<file path="config.mk">
export PLATFORM = asap7
export DESIGN_NAME = fractal_sync_mp
export DESIGN_NICKNAME = d
export VERILOG_FILES = /design/src/rtl/fractal_sync_pkg.sv /design/src/rtl/fractal_sync_wdog.sv /design/src/rtl/fractal_sync_mp.sv
export SDC_FILE = /design/constraint.sdc
export NUM_CORES = 1
export LEC_CHECK = 0
export ABC_AREA = 1
export BUFFER_PORTS_ARGS = -buffer_cell BUFx3_ASAP7_75t_R
export CAP_MARGIN = 10
export CORE_MARGIN = 1.2
export CORE_UTILIZATION = 44
export CORNER = TC
export CTS_CLUSTER_DIAMETER = 5
export CTS_CLUSTER_SIZE = 16
export DETAILED_ROUTE_END_ITERATION = 7
export PLACE_DENSITY = 0.74
export SETUP_SLACK_MARGIN = 10.0
export SYNTH_ARGS = -nofsm -noshare
export SYNTH_HDL_FRONTEND = slang
export SYNTH_HIERARCHICAL = 1
export SYNTH_MINIMUM_KEEP_SIZE = 0
export SYNTH_SLANG_ARGS = --single-unit
</file>
<file path="constraint.sdc">
# times in ps, capacitances in fF
create_clock -name clk_i -period 184 [get_ports clk_i]
set_input_delay 18.4 -clock clk_i [delete_from_list [all_inputs] [get_ports clk_i]]
set_output_delay 18.4 -clock clk_i [all_outputs]
set_load 10 [all_outputs]
</file>
<file path="src/rtl/fractal_sync_pkg.sv">
// Shared types for the fractal_sync core-side master port: sync direction,
// master-port FSM states and error codes.
package fractal_sync_pkg;

    typedef enum logic [1:0] {
        SD_NONE = 2'b00,
        SD_UP   = 2'b01,
        SD_DOWN = 2'b10,
        SD_BOTH = 2'b11
    } sd_e;

    typedef enum logic [2:0] {
        IDLE = 3'd0,
        SEND = 3'd1,
        WAIT = 3'd2,
        DONE = 3'd3,
        ERR  = 3'd4
    } mp_state_e;

    typedef enum logic [1:0] {
        MP_ERR_NONE    = 2'b00,
        MP_ERR_NODE    = 2'b01,
        MP_ERR_TIMEOUT = 2'b10
    } mp_err_e;

    // Counter width able to hold the value 'limit' itself.
    function automatic int unsigned wdog_width(input int unsigned limit);
        return $clog2(limit + 1);
    endfunction

endpackage

</file>
<file path="src/rtl/fractal_sync_wdog.sv">
// Saturating barrier watchdog: cleared on clr_i, counts while en_i, and
// flags the cycle that completes LIMIT enabled cycles.
module fractal_sync_wdog
    import fractal_sync_pkg::*;
#(
    parameter int unsigned LIMIT = 1024
) (
    input  logic clk_i,
    input  logic rst_i,
    input  logic clr_i,
    input  logic en_i,
    output logic expired_o
);

    localparam int unsigned CW = wdog_width(LIMIT);

    logic [CW-1:0] r_cnt;

    always_ff @(posedge clk_i or posedge rst_i) begin
        if (rst_i) begin
            r_cnt <= '0;
        end else if (clr_i) begin
            r_cnt <= '0;
        end else if (en_i && (r_cnt < CW'(LIMIT))) begin
            r_cnt <= r_cnt + 1'b1;
        end
    end

    // r_cnt counts completed enabled cycles, so LIMIT-1 marks the LIMIT-th one.
    assign expired_o = en_i & (r_cnt >= CW'(LIMIT - 1));

endmodule

</file>
<file path="src/rtl/fractal_sync_mp.sv">
// Core-side master port for a leaf fractal_sync node: one barrier in flight,
// single-cycle fsync request, wake matching, sticky error reporting.
// Optional watchdog enabled by defining FRACTAL_SYNC_MP_TIMEOUT_EN.
module fractal_sync_mp
    import fractal_sync_pkg::*;
#(
    parameter int unsigned AGGREGATE_WIDTH = 1,
    parameter int unsigned ID_WIDTH        = 1,
    parameter int unsigned TIMEOUT_CYCLES  = 1024
) (
    input  logic                       clk_i,
    input  logic                       rst_i,
    input  logic                       sync_req_i,
    input  logic [AGGREGATE_WIDTH-1:0] sync_aggr_i,
    input  logic [ID_WIDTH-1:0]        sync_id_i,
    input  logic [1:0]                 sync_sd_i,
    output logic                       sync_gnt_o,
    output logic                       sync_done_o,
    output logic                       sync_busy_o,
    output logic                       sync_error_o,
    output logic [1:0]                 sync_err_code_o,
    input  logic                       sync_err_clr_i,
    output logic                       spurious_o,
    output logic                       fsync_req_valid_o,
    output logic [AGGREGATE_WIDTH-1:0] fsync_req_aggr_o,
    output logic [ID_WIDTH-1:0]        fsync_req_id_o,
    output logic [1:0]                 fsync_req_sd_o,
    input  logic                       fsync_rsp_wake_i,
    input  logic [AGGREGATE_WIDTH-1:0] fsync_rsp_aggr_i,
    input  logic [ID_WIDTH-1:0]        fsync_rsp_id_i,
    input  logic                       fsync_rsp_error_i
);

    mp_state_e                  r_state;
    mp_err_e                    r_err_code;
    logic [AGGREGATE_WIDTH-1:0] r_aggr;
    logic [ID_WIDTH-1:0]        r_id;
    logic [1:0]                 r_sd;
    logic                       r_done;
    logic                       r_busy;
    logic                       r_valid;
    logic                       r_error;
    logic                       r_spurious;

    logic w_gnt;
    logic w_match;
    logic w_expired;

    assign w_gnt   = (r_state == IDLE) & sync_req_i;
    assign w_match = fsync_rsp_wake_i & (fsync_rsp_aggr_i == r_aggr) & (fsync_rsp_id_i == r_id);

`ifdef FRACTAL_SYNC_MP_TIMEOUT_EN
    fractal_sync_wdog #(
        .LIMIT(TIMEOUT_CYCLES)
    ) u_wdog (
        .clk_i    (clk_i),
        .rst_i    (rst_i),
        .clr_i    (w_gnt),
        .en_i     (r_state == WAIT),
        .expired_o(w_expired)
    );
`else
    assign w_expired = 1'b0;
`endif

    // NOTE: every register here uses non-blocking assignment so all of them
    // update together from the same pre-edge values.
    always_ff @(posedge clk_i or posedge rst_i) begin
        if (rst_i) begin
            r_state    <= IDLE;
            r_err_code <= MP_ERR_NONE;
            r_aggr     <= '0;
            r_id       <= '0;
            r_sd       <= '0;
            r_done     <= 1'b0;
            r_busy     <= 1'b0;
            r_valid    <= 1'b0;
            r_error    <= 1'b0;
            r_spurious <= 1'b0;
        end else begin
            r_done     <= 1'b0;
            r_valid    <= 1'b0;
            r_spurious <= 1'b0;
            case (r_state)
                IDLE: begin
                    r_spurious <= fsync_rsp_wake_i;
                    if (w_gnt) begin
                        r_aggr  <= sync_aggr_i;
                        r_id    <= sync_id_i;
                        r_sd    <= sync_sd_i;
                        r_valid <= 1'b1;
                        r_busy  <= 1'b1;
                        r_state <= SEND;
                    end
                end
                SEND: begin
                    r_spurious <= fsync_rsp_wake_i;
                    r_state    <= WAIT;
                end
                WAIT: begin
                    if (fsync_rsp_error_i) begin
                        r_error    <= 1'b1;
                        r_err_code <= MP_ERR_NODE;
                        r_busy     <= 1'b0;
                        r_state    <= ERR;
                    end else if (w_match) begin
                        r_done  <= 1'b1;
                        r_busy  <= 1'b0;
                        r_state <= DONE;
                    end else begin
                        r_spurious <= fsync_rsp_wake_i;
                        if (w_expired) begin
                            r_error    <= 1'b1;
                            r_err_code <= MP_ERR_TIMEOUT;
                            r_busy     <= 1'b0;
                            r_state    <= ERR;
                        end
                    end
                end
                DONE: begin
                    r_spurious <= fsync_rsp_wake_i;
                    r_state    <= IDLE;
                end
                ERR: begin
                    if (sync_err_clr_i) begin
                        r_error    <= 1'b0;
                        r_err_code <= MP_ERR_NONE;
                        r_state    <= IDLE;
                    end
                end
                default: begin
                    r_busy  <= 1'b0;
                    r_state <= IDLE;
                end
            endcase
        end
    end

    assign sync_gnt_o        = w_gnt;
    assign sync_done_o       = r_done;
    assign sync_busy_o       = r_busy;
    assign sync_error_o      = r_error;
    assign sync_err_code_o   = r_err_code;
    assign spurious_o        = r_spurious;
    assign fsync_req_valid_o = r_valid;
    assign fsync_req_aggr_o  = r_aggr;
    assign fsync_req_id_o    = r_id;
    assign fsync_req_sd_o    = r_sd;

endmodule

</file>
==> run_results.csv, run 1 <==
group,metric,value,unit
status,status,"complete, but fails checks",
status,violations,"setup timing",
power,combPwrFrac,68.3,%
setup_path,path_common_cell,"OAI21x1",
finish,n_antenna_cell,0,
clock_tree,cts.path.max_buffers,2,
clock_tree,root_buffer,"BUFx2",
power,clock_power_share,10.0,%
synth,synth_cell_types,23,
global_route,overflow,0,
synth,yosys-top-cells-area,"DFFASRHQNx1, INVx1, AO21x1",
clock_tree,cts_tree,"done",
synth,ys_seq_elements,12,
die,die_x,6.943,microns
setup_path,crit_fanout,4,
clock_tree,cts_buffers,3,
power,p_per_area,40380,nW/um^2
detailed_routing,wl_per_cell,1.340,microns
timing,period_minus_slack,213.2,ps
synth,synthSimpleGateAreaFrac,20.71,%
setup_path,worstSetupPathType,"flip-flop to flip-flop",
timing,setup_viol,12,
finish,fill_cells,88,
timing,fin_skew,2.455,ps
finish,largest_register,"r_state",
timing,layout_setup_ws,-29.19,ps
clock_tree,htree_levels,1,
die,initial_core_util,46.91,%
clock_tree,cts_sinks,12,
synth,synth_top_area_cell,"DFFASRHQNx1",
timing,fin_setup_tns,-184.6,ps
synth,yosysSeqAreaShare,50.08,%
setup_path,required,209,ps
global_route,grt_pass1_vias,753,
timing,slew_headroom,68.27,%
finish,multi_input_area,3.543,sq um
finish,ff_latch_area,4.549,sq um
finish,drive_above_1_share,49.59,%
synth,netlist.area_leader.share,50.08,%
timing,final_max_slew_viol_count,0,
timing,clock.fmax,4.691,GHz
finish,nNetsFinal,134,
synth,avgSynthCellArea,0.1356,sq um
placed_design,place_ws,-22.57,ps
detailed_routing,first_pass_iters,2,
die,fp.dieH,6.943,microns
timing,hold_viol,0,
synth,yosysWarnings,32,
die,io_pins,24,
die,die-area,48.21,sq um
setup_path,arrival,238,ps
die,core,19.36,sq um
placed_design,dp_hpwl,149.5,microns
detailed_routing,wl,205,microns
timing,rsz0062_at_grt,"yes",
setup_path,crit_chain,"BUFx3 > INVx3 > OR4x1 > OAI21x1 > OAI21x1 > NAND2x2",
finish,largest_register_ffs,3,
die,std_cell_rows,16,
detailed_routing,drt_iter0_drc,1,
global_route,grt_usage,5.330,%
global_route,grt_pass1_wl,320,microns
synth,synth-xor-area-share,3.531,%
detailed_routing,viasPerCell,4.791,
setup_path,worstSetupEndpointType,"flip-flop",
worst_hold_path,min_delay_path_depth,2,
global_route,grt_max_degree,13,
timing,finalCritPeriodShare,115.9,%
setup_path,slowest_delay,66,ps
setup_path,worstRegToRegCells,6,
synth,synth_compound_area_share,13.64,%
job,maxCapViolations,0,
worst_hold_path,hold_class,"input pin to flip-flop",
placed_design,portBuffers,22,
setup_path,path_buf_inv,2,
power,peakVddDrop,0.01638,V
synth,netlist_area,9.083,sq um
detailed_routing,ant_nets,0,
power,p_int,0.3345,mW
setup_path,crit_family,"flip-flops",
synth,synthAdderAreaFrac,0,%
setup_path,startpoint_type,"flip-flop",
power,p_seq_share,21.6,%
setup_path,cpMaxStageDelayCell,"DFFASRHQNx1",
synth,synthCells,67,
finish,syn2layout_area_growth,65.17,%
power,p_leak,12.34,nW
clock_tree,clk_pin_slew,23,ps
timing,holdWs,2.113,ps
synth,synth_comb_area_leader,"simple AND/OR/NAND/NOR gates",
timing,worstMarginPinSlew,101.5,ps
placed_design,gp_congestion,0.4585,
power,switchingPower,0.2713,mW
clock_tree,clock_latency,41,ps
detailed_routing,drcViolationCount,0,
setup_path,critical_path_depth,6,
detailed_routing,via_count,733,
power,netSwitchingFraction,44.79,%
## worst reg2reg max path: cells and delay by family, from the launching register on
| family | cells | stage delay, ps |
|---|---|---|
| compound gates | 2 | 39 |
| buf+inv | 2 | 34 |
| flops | 1 | 66 |
| simple gates | 2 | 58 |
## layer usage
| metal | GRT usage, % | up-vias | routed length, microns | share of wire (%) |
|---|---|---|---|---|
| M1 | - | 296 | - | - |
| M2 | 9.098 | 383 | 66 | 32 |
| M3 | 11.01 | 37 | 108 | 53 |
| M4 | 1.783 | 17 | 14 | 6.8 |
| M5 | 4.268 | 0 | 15 | 7.3 |
| M6 | 0 | 0 | 0 | 0 |
| M7 | 0 | - | 0 | 0 |
## final timing paths
check                                 start           endpoint  slack (ps)
min in group asynchronous             rst_i  fsync_req_valid_o          12
worst max-delay path             r_state[2]        sync_busy_o         -29
worst min-delay path             sync_req_i  fsync_req_valid_o           2
worst max register to register   r_state[2]        sync_busy_o         -29
max in group asynchronous             rst_i         r_state[1]         149
worst min register to register  sync_busy_o        sync_busy_o          69
## cell usage in the layout (no fill, tap or decap), drive strengths merged
cell        n
BUF        45
AOI21       1
TIELO       1
AND2        3
AOI211      1
XNOR2       2
OA21        1
DFFASRHQN  12
OAI21       2
TIEHI      12
AND3        7
OR2         1
INV        18
NOR2        2
AO21        7
NOR3        1
OR4         1
NAND2       4
## cell type report
type,count,area share [%]
Clock buffer,4,2.624
Tap cell,32,6.220
Multi-Input combinational cell,33,23.62
Inverter,18,6.317
Sequential cell,12,30.32
Timing Repair Buffer,41,27.11
Tie cell,13,3.790
## cells in the mapped netlist
master and count:
TIEHIx1 1, NOR3x1 1, OA21x2 1, XNOR2x2 2, AND2x4 1, NOR2x1 2
INVx2 1, OR4x1 1, TIELOx1 1, AO21x1 7, OAI21x1 2, AND3x2 1
DFFASRHQNx1 12, NAND2x2 1, AND2x2 2, NAND2x1 3, AOI211x1 1, AND3x1 6
BUFx2 2, AOI21x1 1, INVx1 15, OR2x2 1, INVx3 2
## stage by stage
step	utilization [%]	power, mW	instance area (sq um)	instances
after detailed placement	68.00	0.4763	13.17	140
after floorplan	-	0.3759	9.579	78
after CTS	75.38	0.5835	14.59	152
final	77.48	0.6058	15.00	153
after global placement	68.00	0.4717	13.17	140
after global routing	77.48	0.6245	15.00	153
## cells by family (layout without fill, tap and decap cells)
group | after synthesis | count (layout)
buffers and inverters | 20 | 63
and+or+nand+nor | 19 | 19
AOI/OAI and AO/OA | 12 | 12
DFF | 12 | 12
other | 2 | 13
xor gates and xnor gates | 2 | 2
## power by group through the flow
stage	clock (mW)	combinational, mW	sequential [mW]
5_1_grt	0.0638	0.428	0.133
3_5_place_dp	0	0.338	0.138
2_1_floorplan	0	0.239	0.137
6_report	0.0609	0.414	0.131
4_1_cts	0.0610	0.392	0.131
3_3_place_gp	0	0.334	0.137
## repair_timing
action / CTS / global route
resized for setup: 11 / 10
pin swaps: 7 / 6
setup buffers: 5 / 1
setup endpoints to repair: 14 / 17
hold buffers: 3 / 0
hold endpoints to repair: 14 / 0
(Power assumes the default switching activity.)
==> run 2: changes to the inputs <==
--- a/config.mk
+++ b/config.mk
@@ -8,6 +8,7 @@
 export ABC_AREA = 1
 export BUFFER_PORTS_ARGS = -buffer_cell BUFx3_ASAP7_75t_R
 export CAP_MARGIN = 10
+export CORE_ASPECT_RATIO = 1.1
 export CORE_MARGIN = 1.2
 export CORE_UTILIZATION = 44
 export CORNER = TC
@@ -16,6 +17,7 @@
 export DETAILED_ROUTE_END_ITERATION = 7
 export PLACE_DENSITY = 0.74
 export SETUP_SLACK_MARGIN = 10.0
+export SLEW_MARGIN = 20
 export SYNTH_ARGS = -nofsm -noshare
 export SYNTH_HDL_FRONTEND = slang
 export SYNTH_HIERARCHICAL = 1
==> run 2 against run 1 <==
The flow still finishes with violations (setup timing). Sequential power barely moved. Total power fell by 7.6%. Non-clock buffer count is 2 lower. Global-route usage decreased by 0.062 points. Count of clock-buffer cells in the layout is 1 lower. Sequential share of layout area up 1.2 points. Critical path depth unchanged. Critical endpoint unchanged. Routed wire length fell by 11%.
==> run_results.csv, run 2 (synthesis gave the netlist of run 1 again) <==
group,metric,value,unit
power,clock_power_share,7.2,%
finish,nNetsFinal,132,
timing,worstMarginPinSlew,98.21,ps
global_route,grt_max_degree,13,
clock_tree,root_buffer,"BUFx2",
detailed_routing,first_pass_iters,2,
finish,n_antenna_cell,0,
die,initial_core_util,46.39,%
setup_path,worstSetupEndpointType,"flip-flop",
clock_tree,cts_buffers,3,
status,violations,"setup timing",
placed_design,place_inst,139,
detailed_routing,viasPerCell,4.849,
setup_path,reg2reg_slack,-26,ps
placed_design,gp_congestion,0.4556,
power,p_leak,11.18,nW
power,netSwitchingFraction,46.57,%
finish,largest_register,"r_state",
placed_design,dp_hpwl,132.1,microns
worst_hold_path,min-delay-start,"sync_req_i",
detailed_routing,via_count,737,
finish,postLayoutCoreUtil,73.79,%
finish,drive_above_1_share,48.31,%
timing,finalCritPeriodShare,114.4,%
detailed_routing,wl,183,microns
detailed_routing,wl_per_cell,1.204,microns
die,core,19.58,sq um
detailed_routing,drcViolationCount,0,
timing,slew_headroom,69.31,%
finish,mostFrequentLayoutCells,"BUFx3, INVx1, DFFASRHQNx1, TIEHIx1, AO21x1",
finish,syn2layout_area_growth,59.08,%
die,io_pins,24,
job,maxCapViolations,0,
timing,holdWs,3.147,ps
power,p_seq_share,23.4,%
clock_tree,cts.path.max_buffers,2,
power,p_per_area,38750,nW/um^2
placed_design,placed_cell_area,12.96,sq um
placed_design,portBuffers,22,
setup_path,reg2reg_from,"r_state[0]",
timing,final_max_slew_viol_count,0,
setup_path,crit_end,"sync_busy_o",
setup_path,r2r_end,"sync_busy_o",
status,status,"complete, but fails checks",
clock_tree,clock_latency,41,ps
setup_path,worstSetupPathType,"flip-flop to flip-flop",
clock_tree,htree_levels,1,
timing,layout_setup_ws,-26.44,ps
clock_tree,cts_sinks,12,
global_route,overflow,0,
setup_path,worstRegToRegCells,6,
timing,clock.fmax,4.752,GHz
global_route,grt_usage,5.267,%
timing,rsz0062_at_grt,"yes",
setup_path,arrival,234,ps
power,peakVddDrop,0.01324,V
timing,period_minus_slack,210.4,ps
die,die_x,6.732,microns
timing,fin_skew,2.758,ps
timing,setup_viol,10,
detailed_routing,drt_iter0_drc,7,
placed_design,place_ws,-12.84,ps
detailed_routing,ant_nets,0,
finish,largest_register_ffs,3,
timing,fin_setup_tns,-150.3,ps
die,std_cell_rows,17,
global_route,grt_pass1_wl,310,microns
worst_hold_path,hold_class,"input pin to flip-flop",
power,combPwrFrac,69.4,%
setup_path,critPathLaunch,"r_state[0]",
setup_path,startpoint_type,"flip-flop",
timing,hold_viol,0,
die,fp.dieH,7.165,microns
power,p_int,0.2991,mW
power,power.total,0.5599,mW
setup_path,required,207,ps
die,die-area,48.23,sq um
clock_tree,clk_pin_slew,21,ps
global_route,grt_pass1_vias,742,
clock_tree,cts_tree,"done",
power,switchingPower,0.2608,mW
finish,final_cell_area,14.45,sq um
setup_path,crit_fanout,4,
finish,instances_no_fill,152,
finish,final_common_cell,"BUFx3",
==> run 2: cell types whose count changed in the layout (fill, tap and decap cells not counted), sizes merged <==
cell	delta
BUF	-3
==> run 2: per-layer routing <==
metal / vias to the layer above / track usage, % / wire [microns]
M7: - / 0 / 0
M6: 0 / 0 / 0
M5: 0 / 3.906 / 17
M4: 21 / 2.184 / 14
M3: 44 / 10.35 / 90
M2: 381 / 9.520 / 61
M1: 291 / - / -
==> run 2: what timing repair did <==
action,CTS,global route
hold buffers,3,0
setup buffers,6,1
pin swaps,4,4
endpoints found under the hold margin,14,0
endpoints found under the setup margin,14,15
resized for setup,8,4
==> run 2: critical path, stage by stage (launching register included) <==
cell,delay (ps)
DFFASRHQNx1,64
BUFx3,25
INVx3,7
OR4x1,47
OAI21x1,21
OAI21x1,17
NAND2x2,12
==> run 2: worst min path at each step <==
stage / endpoint / slack [ps] / cells past startpoint
2_1_floorplan: fsync_req_aggr_o / 22 / 1
6_report: fsync_req_valid_o / 3 / 2
4_1_cts: fsync_req_valid_o / 3 / 2
3_5_place_dp: spurious_o / 41 / 3
5_1_grt: fsync_req_valid_o / 0.9 / 2
3_3_place_gp: spurious_o / 41 / 3
==> run 2: layout make-up <==
class | count | area, sq um
Timing Repair Buffer | 39 | 3.630
Clock buffer | 3 | 0.2187
Fill cell | 90 | 5.132
Inverter | 18 | 0.8894
Tie cell | 13 | 0.5686
Tap cell | 34 | 0.9914
Multi-Input combinational cell | 33 | 3.601
Sequential cell | 12 | 4.549
==> run 2: power groups by stage <==
stage	registers, mW	clock network [mW]	logic, mW
detailed placement	0.136	0	0.322
global route	0.133	0.0433	0.404
CTS	0.130	0.0404	0.373
global placement	0.135	0	0.321
floorplan	0.137	0	0.239
finish	0.131	0.0406	0.388
==> run 3: changes to the inputs <==
--- a/config.mk
+++ b/config.mk
@@ -15,7 +15,7 @@
 export CTS_CLUSTER_DIAMETER = 5
 export CTS_CLUSTER_SIZE = 16
 export DETAILED_ROUTE_END_ITERATION = 7
-export PLACE_DENSITY = 0.74
+export PLACE_DENSITY = 0.86
 export SETUP_SLACK_MARGIN = 10.0
 export SLEW_MARGIN = 20
 export SYNTH_ARGS = -nofsm -noshare
==> run 3 against run 2 <==
The run still ends with setup timing unresolved. Total power is 6.0% higher. Count of clock-buffer cells in the layout did not move. Sequential cell count unchanged. Utilization is 3.0 points higher. Global-route usage rose by 0.76 points. Cell count increased by 2.0%. Combinational power is 8.5% higher. Setup slack gained 1.2 ps. Register-to-register slack barely moved. Fmax rose by 0.59%. Critical path type unchanged.
==> run_results.csv, run 3 (synthesis gave the netlist of run 1 again) <==
group,metric,value,unit
clock_tree,cts_sinks,12,
die,core,19.58,sq um
placed_design,portBuffers,22,
finish,nNetsFinal,135,
placed_design,gp_congestion,0.4591,
status,violations,"setup timing",
setup_path,cpMaxStageDelayCell,"DFFASRHQNx1",
setup_path,crit_fanout,4,
finish,fill_cells,85,
die,fp.dieH,7.165,microns
setup_path,worstSetupPathType,"flip-flop to flip-flop",
finish,syn2layout_area_growth,65.50,%
finish,instances_no_fill,155,
power,power.total,0.5932,mW
power,p_leak,12.26,nW
setup_path,path_common_cell,"OAI21x1",
detailed_routing,viasPerCell,5.129,
clock_tree,clock_latency,40,ps
setup_path,required,209,ps
clock_tree,htree_levels,1,
timing,hold_viol,0,
power,switchingPower,0.2716,mW
finish,drive_above_1_share,50.41,%
finish,largest_register_ffs,3,
timing,fin_skew,2.463,ps
job,maxCapViolations,0,
setup_path,path_buf_inv,1,
finish,multi_input_area,3.616,sq um
clock_tree,clk_pin_slew,21,ps
die,io_pins,24,
die,std_cell_rows,17,
finish,final_common_cell,"BUFx3",
die,initial_core_util,46.39,%
timing,clock.fmax,4.780,GHz
clock_tree,cts.path.max_buffers,2,
power,netSwitchingFraction,45.77,%
die,die_x,6.732,microns
global_route,grt_max_degree,13,
clock_tree,cts_tree,"done",
power,p_seq_share,22.2,%
power,combPwrFrac,71.0,%
die,die-area,48.23,sq um
global_route,overflow,0,
placed_design,place_inst,139,
finish,n_antenna_cell,0,
detailed_routing,first_pass_iters,2,
timing,setup_viol,12,
detailed_routing,via_count,795,
clock_tree,cts_buffers,3,
setup_path,worstSetupEndpointType,"flip-flop",
power,peakVddDrop,0.01481,V
timing,finalCritPeriodShare,113.7,%
power,p_per_area,39470,nW/um^2
clock_tree,root_buffer,"BUFx2",
timing,worstMarginPinSlew,101.2,ps
timing,period_minus_slack,209.2,ps
worst_hold_path,hold_class,"input pin to flip-flop",
finish,ff_latch_area,4.549,sq um
timing,slew_headroom,68.36,%
global_route,grt_pass1_wl,349,microns
global_route,grt_pass1_vias,794,
timing,rsz0062_at_grt,"yes",
timing,final_max_slew_viol_count,0,
placed_design,dp_hpwl,148.5,microns
finish,postLayoutCoreUtil,76.77,%
setup_path,arrival,234,ps
detailed_routing,drcViolationCount,0,
global_route,grt_usage,6.030,%
detailed_routing,ant_nets,0,
detailed_routing,drt_iter0_drc,9,
power,p_int,0.3217,mW
setup_path,startpoint_type,"flip-flop",
finish,mostFrequentLayoutCells,"BUFx3, INVx1, DFFASRHQNx1, TIEHIx1, AO21x1",
timing,holdWs,7.011,ps
status,status,"complete, but fails checks",
timing,layout_setup_ws,-25.21,ps
detailed_routing,wl_per_cell,1.400,microns
setup_path,slowest_delay,68,ps
finish,largest_register,"r_state",
detailed_routing,wl,217,microns
setup_path,crit_chain,"BUFx3 > OR4x1 > OAI21x1 > OAI21x1 > NAND2x2",
power,clock_power_share,6.8,%
setup_path,crit_family,"flip-flops",
-- run 3: changes by cell type in the layout (fill, tap and decap cells not counted), sizes merged --
cell  change
BUF       +3
-- run 3: power groups by stage --
stage	Sequential, mW	Combinational, mW	Clock [mW]
2_1_floorplan	0.137	0.239	0
3_3_place_gp	0.135	0.321	0
3_5_place_dp	0.136	0.324	0
4_1_cts	0.131	0.399	0.0408
5_1_grt	0.135	0.434	0.0438
6_report	0.132	0.421	0.0404
-- run 3: area by class of cell --
type / count / share of cell area [%]
multi-input combinational: 33 / 24.05
tie: 13 / 3.783
sequential: 12 / 30.26
inverter: 18 / 6.014
clock buffer: 3 / 1.455
timing repair buffer: 42 / 27.84
tap: 34 / 6.596
-- run 3: path summary, 6_finish.rpt --
kind | start | end | slack, ps | cells after the start
max in group asynchronous | rst_i | r_state[2] | 147 | 3
hold / removal | sync_aggr_i | fsync_req_aggr_o | 7 | 3
min in group asynchronous | rst_i | fsync_req_id_o | 13 | 3
hold reg to reg | fsync_req_sd_o[0] | fsync_req_sd_o[0] | 69 | 2
setup / recovery | r_state[1] | sync_busy_o | -25 | 5
setup reg to reg | r_state[1] | sync_busy_o | -25 | 5
-- run 3: layer usage --
| layer | routed length (microns) | track usage [%] | vias to the layer above |
|---|---|---|---|
| M1 | - | - | 297 |
| M2 | 63 | 11.00 | 411 |
| M3 | 112 | 12.42 | 64 |
| M4 | 20 | 2.275 | 23 |
| M5 | 21 | 3.815 | 0 |
| M6 | 0 | 0 | 0 |
| M7 | 0 | 0 | - |
-- run 3: worst register-to-register path, stage by stage, from the launching register on --
cell and delay, ps:
DFFASRHQNx1 68, BUFx3 27, OR4x1 48, OAI21x1 21, OAI21x1 17, NAND2x2 12
-- run 3: stage by stage --
stage	TNS (ps)	setup WS, ps	cell area (sq um)
after floorplan	-90.44	-23.00	9.579
after global placement	-27.17	-10.66	12.96
after detailed placement	-46.05	-17.18	12.96
after CTS	-143.2	-23.44	14.64
after global routing	-219.7	-29.98	15.03
final	-169.5	-25.21	15.03
-- run 3: repair_timing --
item,4_1_cts,5_1_grt
hold endpoints to repair,14,0
hold buffers,3,0
pin swaps,5,6
setup buffers,9,1
endpoints found under the setup margin,14,16
resized for setup,12,9
cloned,0,0
